File: src/rtl/m68k_bus_pkg.sv
// m68k_bus_pkg: shared state encoding, byte-enable bit indices and default bus-error timeout.
package m68k_bus_pkg;
  typedef enum logic [2:0] {
    S_IDLE, S_SETUP, S_ASSERT, S_STROBE, S_WAIT, S_LATCH, S_RELEASE, S_HOLD
  } state_t;
  localparam int BE_UPPER = 1;
  localparam int BE_LOWER = 0;
  localparam int DEFAULT_TIMEOUT_CYCLES = 1024;
endpackage

File: src/rtl/m68k_sync2.sv
// m68k_sync2: two-flop synchroniser for an asynchronous active-low input; resets to 1 (inactive).
module m68k_sync2 (
  input  logic clk,
  input  logic rst_n,
  input  logic d,
  output logic q
);
  logic meta;
  always_ff @(posedge clk or negedge rst_n)
    if (!rst_n) {q, meta} <= 2'b11;
    else        {q, meta} <= {meta, d};
endmodule

File: src/rtl/m68k_bus_master.sv
// m68k_bus_master: single-outstanding 68000-style asynchronous bus master with registered strobes.
// Define M68K_BUS_MASTER_BERR_TIMEOUT_EN to enable the WAIT/HOLD bus-error timeouts.
module m68k_bus_master
  import m68k_bus_pkg::*;
#(
  parameter int TIMEOUT_CYCLES = DEFAULT_TIMEOUT_CYCLES,
  parameter int ADDR_SETUP     = 1
) (
  input  logic        CLK,
  input  logic        RST,
  input  logic        req_valid,
  output logic        req_ready,
  input  logic        req_rw,
  input  logic [22:0] req_addr,
  input  logic [1:0]  req_be,
  input  logic [15:0] req_wdata,
  output logic        rsp_valid,
  output logic [15:0] rsp_rdata,
  output logic        rsp_err,
  output logic [22:0] ADDR_OUT,
  output logic [15:0] DATA_OUT,
  output logic        DATA_OE,
  output logic        AS,
  output logic        UDS,
  output logic        LDS,
  output logic        RW,
  input  logic        DTACK,
  input  logic [15:0] DATA_IN
);
  if (TIMEOUT_CYCLES < 4 || TIMEOUT_CYCLES > 65535 || ADDR_SETUP < 1 || ADDR_SETUP > 3) begin : g_bad_param
    $error("m68k_bus_master: parameter out of range");
  end
  state_t      state, nxt;
  logic        dtack_s, err, err_nxt, rw_q, to_hit, as_on, ds_on;
  logic [1:0]  be_q, scnt;
  m68k_sync2 u_dtack_sync (.clk(CLK), .rst_n(RST), .d(DTACK), .q(dtack_s));
  assign req_ready = state == S_IDLE;
`ifdef M68K_BUS_MASTER_BERR_TIMEOUT_EN
  logic [15:0] tcnt;
  always_ff @(posedge CLK or negedge RST)
    if (!RST) tcnt <= '0;
    else      tcnt <= (nxt == state && (state == S_WAIT || state == S_HOLD)) ? tcnt + 16'd1 : '0;
  assign to_hit = tcnt == 16'(TIMEOUT_CYCLES - 1);
`else
  assign to_hit = 1'b0;
`endif
  always_comb begin
    nxt = state;
    err_nxt = err;
    unique case (state)
      S_IDLE:    if (req_valid) begin nxt = S_SETUP; err_nxt = 1'b0; end
      S_SETUP:   nxt = (scnt == 2'(ADDR_SETUP - 1)) ? S_ASSERT : S_SETUP;
      S_ASSERT:  nxt = S_STROBE;
      S_STROBE:  nxt = S_WAIT;
      S_WAIT:    if (!dtack_s) nxt = S_LATCH;
                 else if (to_hit) begin nxt = S_RELEASE; err_nxt = 1'b1; end
      S_LATCH:   nxt = S_RELEASE;
      S_RELEASE: nxt = S_HOLD;
      S_HOLD:    nxt = (dtack_s || err || to_hit) ? S_IDLE : S_HOLD;
      default:   nxt = S_IDLE;
    endcase
  end
  // Strobes are registered from the next state so the bus pins never glitch on decode.
  assign as_on = nxt inside {S_ASSERT, S_STROBE, S_WAIT, S_LATCH};
  assign ds_on = (nxt inside {S_STROBE, S_WAIT, S_LATCH}) || (nxt == S_ASSERT && rw_q);
  always_ff @(posedge CLK or negedge RST)
    if (!RST) begin
      state <= S_IDLE;
      err <= 1'b0;
      scnt <= 2'd0;
      rw_q <= 1'b1;
      be_q <= 2'b11;
      ADDR_OUT <= '0;
      DATA_OUT <= '0;
      DATA_OE <= 1'b0;
      RW <= 1'b1;
      AS <= 1'b1;
      UDS <= 1'b1;
      LDS <= 1'b1;
      rsp_valid <= 1'b0;
      rsp_err <= 1'b0;
      rsp_rdata <= '0;
    end else begin
      state <= nxt;
      err <= err_nxt;
      scnt <= (state == S_SETUP) ? scnt + 2'd1 : 2'd0;
      AS <= !as_on;
      UDS <= !(ds_on && be_q[BE_UPPER]);
      LDS <= !(ds_on && be_q[BE_LOWER]);
      rsp_valid <= nxt == S_RELEASE;
      rsp_err <= nxt == S_RELEASE && err_nxt;
      if (state == S_IDLE && req_valid) begin
        rw_q <= req_rw;
        be_q <= (req_be == 2'b00) ? 2'b11 : req_be;
        ADDR_OUT <= req_addr;
        DATA_OUT <= req_wdata;
        DATA_OE <= !req_rw;
        RW <= req_rw;
      end else if (state == S_RELEASE) begin
        DATA_OE <= 1'b0;
        RW <= 1'b1;
      end
      if (state == S_LATCH && rw_q) rsp_rdata <= DATA_IN;
    end
endmodule

File: config.mk
export PLATFORM = ihp-sg13g2
export DESIGN_NAME = m68k_bus_master
export DESIGN_NICKNAME = d
export VERILOG_FILES = /design/src/rtl/m68k_bus_pkg.sv /design/src/rtl/m68k_sync2.sv /design/src/rtl/m68k_bus_master.sv
export SDC_FILE = /design/constraint.sdc
export NUM_CORES = 1
export LEC_CHECK = 0
export BUFFER_PORTS_ARGS = -buffer_cell sg13g2_buf_2
export CAP_MARGIN = 5
export CORE_MARGIN = 30
export CORE_UTILIZATION = 44
export CTS_CLUSTER_SIZE = 4
export DETAILED_ROUTE_END_ITERATION = 16
export GPL_ROUTABILITY_DRIVEN = 0
export PLACE_DENSITY = 0.78
export SLEW_MARGIN = 10
export SYNTH_ARGS = -nofsm -noshare
export SYNTH_HDL_FRONTEND = slang
export SYNTH_SLANG_ARGS = --single-unit
File: constraint.sdc
create_clock -name CLK -period 1 [get_ports CLK]
set_input_delay 0.2 -clock CLK [delete_from_list [all_inputs] [get_ports CLK]]
set_output_delay 0.2 -clock CLK [all_outputs]
set_load 0.03 [all_outputs]
==> flow_summary.ini, run 1 <==
[outcome]
outcome = finished, violations left
violations = fanout limit, setup timing

[pwr]
power.leakage_nw = 336
switching_power_mw = 3.33
power_mw = 11.9
p_per_area_nw_per_um2 = 1690
p_int_mw = 8.61
swShare_pct = 27.9
pwr-share-clk_pct = 16.7
irDropWorstVdd_mv = 13.8
comb_power_share_pct = 31.1
p_seq_share_pct = 52.3

[grt]
grt_overflow = 0
grt_pass1_vias = 2253
grt_max_degree = 17
grt_pass1_wl_mm = 17.2
grt_use_total_pct = 5.66
antenna_found_initial = 0

[critical_path]
max_stage_delay_ps = 200
cp_max_fo = 4
slowest_stage = dfrbpq_2
r2r-start = state[1]
rrSetupSlack_ps = 30
rr_worst_depth = 6
worstPathArrival_ps = 820
crit_path_end_kind = output pin
crit_type = reg -> out
cp_cell_sequence = nor3_2 > buf_2 > buf_8
cp-start-kind = flop
cp.required_ps = 800
r2r_end = rsp_rdata[14]

[final_layout]
seqCellArea_sq_um = 3580
final_common_cell = buf_2
syn2layout_area_growth_pct = 33.7
multi_input_area_sq_um = 1450
final_cell_area_sq_um = 7060
final_util_pct = 61.2
nets = 424
fill_cells = 574
num_antenna_cells = 0
drive_gt1_share_pct = 47.7
layout_common_cells = buf_2 (132), dfrbpq_1 (70), mux2_1 (49)
fin_cells = 367

[route]
routed_wl_mm = 12.1
route.vias.total = 1981
firstDrtPassIters = 4
detail_route.vias_per_cell = 5.40
drc_errors = 0
drt_iter0_markers = 59
wire_per_inst_um = 32.9
drtAntennaViolNets = 0

[synth]
synthesis.nets = 256
ys_types = 22
synthTopCellsByArea = dfrbpq_1 (68%), mux2_1 (17%), mux2_2 (2.3%), buf_8 (1.8%), nor3_1 (1.4%)
netlist.area_leader.share_pct = 67.8
synth_top_cell_by_area = dfrbpq_1
ys_seq_area_share_pct = 67.8
ys_ff_latch = 73
synth_area_sq_um = 5280
synth.avg_cell_area_sq_um = 27.2
syn_inst = 194
ys_warn_count = 1

[die]
die_area_sq_um = 28700
start_util_pct = 45.8
nWellTaps = 0
core-area_sq_um = 11500
die_width_um = 170
ios = 125
fp-row-count = 28
dieHeight_um = 170

[min_path]
hold_start = req_rw
worstHoldPathCells = 2
hold_path_class = in -> reg
holdPathEnd = rw_q

[cts]
h-tree-depth = 4
clk_pin_slew_ps = 30
cts_max_path_buffers = 2
clk_latency_ps = 320
cts_sinks = 73
cts_root_buf = buf_4
cts_buffers = 17
cts_tree = built

[timing]
final_hold_viol_count = 0
drv_fanout = 1
tns_ps = -19.7
setup_viol = 1
final.setup_skew_ps = 3.35
fmax_ghz = 0.981
min_period_ps = 1020
max_slew_margin_pct = 91.9
drv_slew = 0
worst_pin_slew_ps = 203
rsz0062_at_grt = true
layout_setup_ws_ps = -19.7
min_period_over_period_pct = 102

[placement]
dpl_cell_area_sq_um = 6520
dp.cells = 339
hpwl_mm = 9.95
portBuffers = 124

[run]
cap_violations = 0
## through the flow
| step | hold WS [ps] | setup slack, ps |
|---|---|---|
| after floorplan | 184 | -4.57 |
| after global placement | 185 | 58.8 |
| after detailed placement | 187 | -10.6 |
| after CTS | 33.4 | -29.5 |
| after global routing | 23.2 | -72.6 |
| final | 42.1 | -19.7 |
## registers in the layout, summed over array words and instances, names as in the netlist, 2 cells and up
| register | flops |
|---|---|
| scnt | 2 |
| DATA_OUT | 16 |
| state | 3 |
| rsp_rdata | 16 |
| ADDR_OUT | 23 |
| be_q | 2 |
## critical path: cells and delay by family, from the launching register on
kind	cells	cell delay [ps]
buffers and inverters	2	180
DFF	1	200
and+or+nand+nor	1	110
## worst max-delay path by stage
stage	startpoint	to	depth (start not counted)
floorplan	state[1]	ADDR_OUT[0]	6
global placement	state[2]	DATA_OUT[6]	4
detailed placement	state[2]	DATA_OE	6
CTS	state[2]	req_ready	3
global route	state[1]	req_ready	3
finish	state[1]	req_ready	3
## synth_stat cells
| library cell | number |
|---|---|
| nor2b_1 | 2 |
| a21oi_1 | 7 |
| inv_8 | 1 |
| dfrbpq_1 | 73 |
| o21ai_1 | 6 |
| nand2_2 | 1 |
| nand2_1 | 8 |
| nor4_1 | 2 |
| buf_16 | 1 |
| nand2b_1 | 2 |
| buf_4 | 3 |
| xnor2_1 | 1 |
| a221oi_1 | 1 |
| inv_2 | 1 |
| nor3_1 | 8 |
| and2_1 | 2 |
| nor2_1 | 6 |
| inv_1 | 8 |
| mux2_2 | 6 |
| nor3_2 | 2 |
| mux2_1 | 49 |
| buf_8 | 4 |
## power groups by stage
stage                     Combinational (mW)  Clock (mW)  Sequential [mW]
final                                   3.71        1.99             6.24
after global routing                    3.96        2.15             6.35
after CTS                               3.75        2.03             6.26
after detailed placement                3.71           0             6.29
after global placement                  3.63           0             6.25
after floorplan                         1.34           0             7.22
## timing repair
item	in CTS	in global routing
pin swaps	1	1
setup buffers	1	2
resized for setup	8	3
hold buffers	1	0
endpoints found under the hold margin	1	0
setup endpoints to repair	17	35
## final cells by class
class,instances,area share [%]
Sequential cell,73,50.8
Timing Repair Buffer,157,21.6
Multi-Input combinational cell,103,20.6
Clock buffer,17,5.55
Inverter,10,0.977
Clock inverter,7,0.540
## per-layer routing
metal | track usage (%) | wire [um] | up-vias
Metal4 | 0 | 7 | 0
Metal3 | 9.81 | 5850 | 4
Metal5 | 0 | 0 | -
Metal2 | 13.2 | 6220 | 903
Metal1 | - | - | 1074
## cell families after synthesis
logic type	after synthesis	share of synthesized area [%]
XOR/XNOR	1	0.275
flip-flops	73	67.8
multiplexers	55	19.1
AO/OA/AOI/OAI	14	2.51
buffers and inverters	18	4.78
AND/OR/NAND/NOR	33	5.57
Note: power is estimated with default switching activity, not from simulation.
==> run 2, diff against run 1 <==
- GPL_TIMING_DRIVEN: not set -> 0
==> flow_summary.ini, run 2 (synthesized netlist as in run 1, its figures left out) <==
[placement]
hpwl_mm = 10.2
dpl_cell_area_sq_um = 6590
portBuffers = 124

[die]
ios = 125
nWellTaps = 0
die_width_um = 170
start_util_pct = 45.8
core-area_sq_um = 11500
dieHeight_um = 170
die_area_sq_um = 28700
fp-row-count = 28

[pwr]
power_mw = 12.4
power.leakage_nw = 314
p_per_area_nw_per_um2 = 1640
irDropWorstVdd_mv = 24.6

[route]
routed_wl_mm = 12.6
detail_route.vias_per_cell = 5.40
wire_per_inst_um = 32.7
drt_iter0_markers = 89
firstDrtPassIters = 4
drtAntennaViolNets = 0
route.vias.total = 2078
drc_errors = 0

[cts]
cts_root_buf = buf_4
clk_latency_ps = 330
h-tree-depth = 4
cts_tree = built
clk_pin_slew_ps = 30
cts_sinks = 73
cts_max_path_buffers = 2
cts_buffers = 17

[grt]
grt_overflow = 0
grt_use_total_pct = 5.98
grt_pass1_vias = 2341
grt_max_degree = 17
antenna_found_initial = 0
grt_pass1_wl_mm = 18.1

[critical_path]
cp_cell_sequence = buf_8 > nor3_2 > nand2_2 > buf_8 > buf_16 > buf_16 > buf_16 > mux2_1
crit_top_cell = buf_16
worstPathArrival_ps = 1300
max_stage_delay_ps = 190
slowest_stage = dfrbpq_2
cp-start-kind = flop
crit_type = reg -> reg
crit_path_end_kind = flop
cp.required_ps = 1210
cp_max_fo = 8

[final_layout]
syn2layout_area_growth_pct = 43.9
final_common_cell = buf_2
largest_register_ffs = 23
reg_top3 = ADDR_OUT: 23 flops, DATA_OUT: 16 flops, rsp_rdata: 16 flops
num_antenna_cells = 0
final_cell_area_sq_um = 7590
regMostFlops = ADDR_OUT
drive_gt1_share_pct = 46.0
layout_common_cells = buf_2 (125), dfrbpq_1 (70), mux2_1 (49)
nets = 434

[timing]
layout_setup_ws_ps = -88.2
drv_fanout = 1
fmax_ghz = 0.919
min_period_over_period_pct = 109
max_slew_margin_pct = 90.4
min_period_ps = 1090
final.setup_skew_ps = 2.20
setup_viol = 50
drv_slew = 0
worst_pin_slew_ps = 240
rsz0062_at_grt = true
final_hold_viol_count = 0

[outcome]
violations = fanout limit, setup timing
outcome = finished, violations left

[min_path]
hold_path_class = in -> reg

[run]
cap_violations = 0
run 2: cell types whose count changed in the layout (fill, tap and decap cells not counted):
cell    before  now
buf_2      132  125
buf_4        6    1
buf_1       13   30
buf_16       0   11
nor2_2       0    1
nor2_1       6    5
buf_8       22   24
run 2: path summary, 6_finish.rpt:
path | from | end | slack, ps | depth (start not counted)
setup / recovery | state[1] | DATA_OUT[12] | -90 | 8
hold / removal | req_rw | rw_q | 20 | 2
setup reg to reg | state[1] | DATA_OUT[12] | -90 | 8
hold reg to reg | u_dtack_sync.meta | u_dtack_sync.q | 190 | 0
max in group asynchronous | RST | ADDR_OUT[19] | 180 | 5
min in group asynchronous | RST | state[1] | 170 | 2
run 2: power by group:
part | switching [mW] | total, mW | internal, mW
registers | 0.444 | 6.23 | 5.78
logic | 2.19 | 4.07 | 1.88
clock network | 0.812 | 2.13 | 1.32
run 2: cell type report:
cell class              instances  area (sq um)
flip-flops and latches         73          3580
inverters                      10          68.9
plain buffers                   8           298
repair buffers                159          1700
clock inverters                 7          38.1
fillers                       540          3940
multi-input cells             103          1460
clock buffers                  25           450
run 2: what timing repair did:
| item | CTS | global route |
|---|---|---|
| resized for setup | 42 | 9 |
| pin swaps | 4 | 5 |
| endpoints found under the setup margin | 63 | 65 |
| cloned | 0 | 0 |
| endpoints found under the hold margin | 1 | 0 |
| setup buffers | 10 | 5 |
| hold buffers | 1 | 0 |
run 2: per-layer routing:
layer   GRT usage (%)  wire (um)
Metal2           13.9       6450
Metal3           10.3       6070
Metal5              0          0
Metal4              0         68
run 2: per-stage QoR:
step	hold slack [ps]	util, %	instances	setup TNS, ps	setup slack (ps)
2_1_floorplan	184	-	194	-137	-4.57
3_3_place_gp	185	55.8	318	-23410	-326
3_5_place_dp	184	57.1	339	-30090	-595
4_1_cts	10.4	65.6	382	-5960	-170
5_1_grt	5.77	65.8	385	-4770	-137
6_report	21.7	65.8	385	-2490	-88.2
run 2: critical path, delay by kind of cell (launching register included):
family                 cells  cell delay, ps
buffers and inverters      5             400
muxes                      1             130
and+or+nand+nor            2             230
DFF                        1             190
==> run 3, diff against run 2 <==
- CORE_UTILIZATION: 44 -> 49
- HOLD_SLACK_MARGIN: not set -> 0.12
- PLACE_DENSITY: 0.78 -> 0.82
- clock period: 1 -> 1.2 ns (I/O delays scaled with it)
==> flow_summary.ini, run 3 (synthesized netlist as in run 1, its figures left out) <==
[cts]
clk_pin_slew_ps = 30
cts_root_buf = buf_4
cts_buffers = 17
h-tree-depth = 4
cts_tree = built
clk_latency_ps = 330
cts_max_path_buffers = 2
cts_sinks = 73

[die]
die_width_um = 164
fp-row-count = 27
nWellTaps = 0
die_area_sq_um = 26800
start_util_pct = 50.1
core-area_sq_um = 10500
dieHeight_um = 164
ios = 125

[timing]
min_period_ps = 1130
layout_setup_ws_ps = 67.6
max_slew_margin_pct = 89.8
worst_hold_slack_ps = 137
fmax_ghz = 0.883
final.setup_skew_ps = 4.89
setup_viol = 0
drv_fanout = 1
worst_pin_slew_ps = 255
tns_ps = 0
min_period_over_period_pct = 94.4
drv_slew = 0
final_hold_viol_count = 0

[critical_path]
worstPathArrival_ps = 1340
crit_type = reg -> reg
r2r_end = ADDR_OUT[15]
max_stage_delay_ps = 260
rrSetupSlack_ps = 70
crit_path_end_kind = flop
path_buf_inv = 4
rr_worst_depth = 7
slowest_stage = dfrbpq_1
cp.required_ps = 1410
cp_max_fo = 8
cp-start-kind = flop
crit_family = buffers and inverters
cp_cell_sequence = nor3_2 > nand2_2 > buf_8 > buf_16 > buf_8 > buf_8 > mux2_1
path_depth = 7
crit_top_cell = buf_8
r2r-start = state[0]

[final_layout]
nets = 479
layout_common_cells = buf_2 (124), dfrbpq_1 (71), dlygate4sd3_1 (58)
final_common_cell = buf_2
regMostFlops = ADDR_OUT
final_cell_area_sq_um = 8140
drive_gt1_share_pct = 40.5
syn2layout_area_growth_pct = 54.3
num_antenna_cells = 0
reg_top3 = ADDR_OUT: 23 flops, DATA_OUT: 16 flops, rsp_rdata: 16 flops
largest_register_ffs = 23

[route]
firstDrtPassIters = 4
route.vias.total = 2380
drtAntennaViolNets = 0
routed_wl_mm = 15.6
wire_per_inst_um = 37.0
detail_route.vias_per_cell = 5.64
drc_errors = 0
drt_iter0_markers = 123

[min_path]
worstHoldPathCells = 2
hold_start = req_addr[12]
hold_path_class = in -> reg
holdPathEnd = ADDR_OUT[12]

[placement]
dpl_cell_area_sq_um = 6550
pre_cts_ws_ps = -473
portBuffers = 124
hpwl_mm = 9.98

[pwr]
irDropWorstVdd_mv = 11.3
power_mw = 10.4
switching_power_mw = 3.01
pwr-share-clk_pct = 16.2
power.leakage_nw = 241
swShare_pct = 28.9
p_int_mw = 7.38
comb_power_share_pct = 33.1
p_seq_share_pct = 50.7
p_per_area_nw_per_um2 = 1280

[grt]
grt_use_total_pct = 7.55
grt_max_degree = 17
grt_overflow = 0
grt_pass1_wl_mm = 21.0
grt_pass1_vias = 2508
antenna_found_initial = 0

[outcome]
violations = fanout limit
outcome = finished, violations left

[run]
cap_violations = 0
run 3: cell types whose count changed in the layout (fill, tap and decap cells not counted), sizes merged:
cell and delta:
buf -20, dlygate4sd3 +57
run 3: layout make-up:
type,instances,area [sq um]
Clock inverter,7,38.1
Clock buffer,17,392
Multi-Input combinational cell,103,1450
Buffer,7,200
Sequential cell,73,3580
Timing Repair Buffer,205,2410
Fill cell,369,2390
Inverter,10,68.9
run 3: through the flow:
step | cells | utilization (%)
after floorplan | 194 | -
after global placement | 318 | 60.8
after detailed placement | 338 | 62.2
after CTS | 421 | 76.3
after global routing | 422 | 77.3
final | 422 | 77.3
run 3: layer usage:
layer   wire (um)  GRT usage [%]  share of wire [%]
Metal3       6410           11.0                 41
Metal5          0              0                  0
Metal4        357         0.0846                2.3
Metal2       8830           20.1                 57
run 3: timing repair:
item | 4_1_cts | 5_1_grt
setup endpoints to repair | 59 | 44
hold endpoints to repair | 57 | 0
setup buffers | 1 | 2
hold buffers | 58 | 0
pin swaps | 2 | 3
resized for setup | 20 | 12
run 3: power by group through the flow:
stage | registers [mW] | logic, mW | clock network (mW)
floorplan | 6.01 | 1.10 | 0
global placement | 5.18 | 3.07 | 0
detailed placement | 5.21 | 3.15 | 0
CTS | 5.20 | 3.35 | 1.68
global route | 5.34 | 3.65 | 1.80
finish | 5.27 | 3.44 | 1.68
run 3: worst max-delay path by stage:
stage	from	endpoint	slack [ps]
final	state[0]	ADDR_OUT[15]	70
after global routing	state[0]	ADDR_OUT[15]	-20
after CTS	state[1]	DATA_OUT[5]	-6
after detailed placement	state[1]	ADDR_OUT[14]	-470
after global placement	RST	rsp_rdata[7]	-160
after floorplan	state[1]	DATA_OUT[3]	150
run 3: worst reg2reg max path, stage delays in order, from the launching register on:
cell,delay [ps]
dfrbpq_1,260
nor3_2,180
nand2_2,90
buf_8,90
buf_16,80
buf_8,80
buf_8,80
mux2_1,150
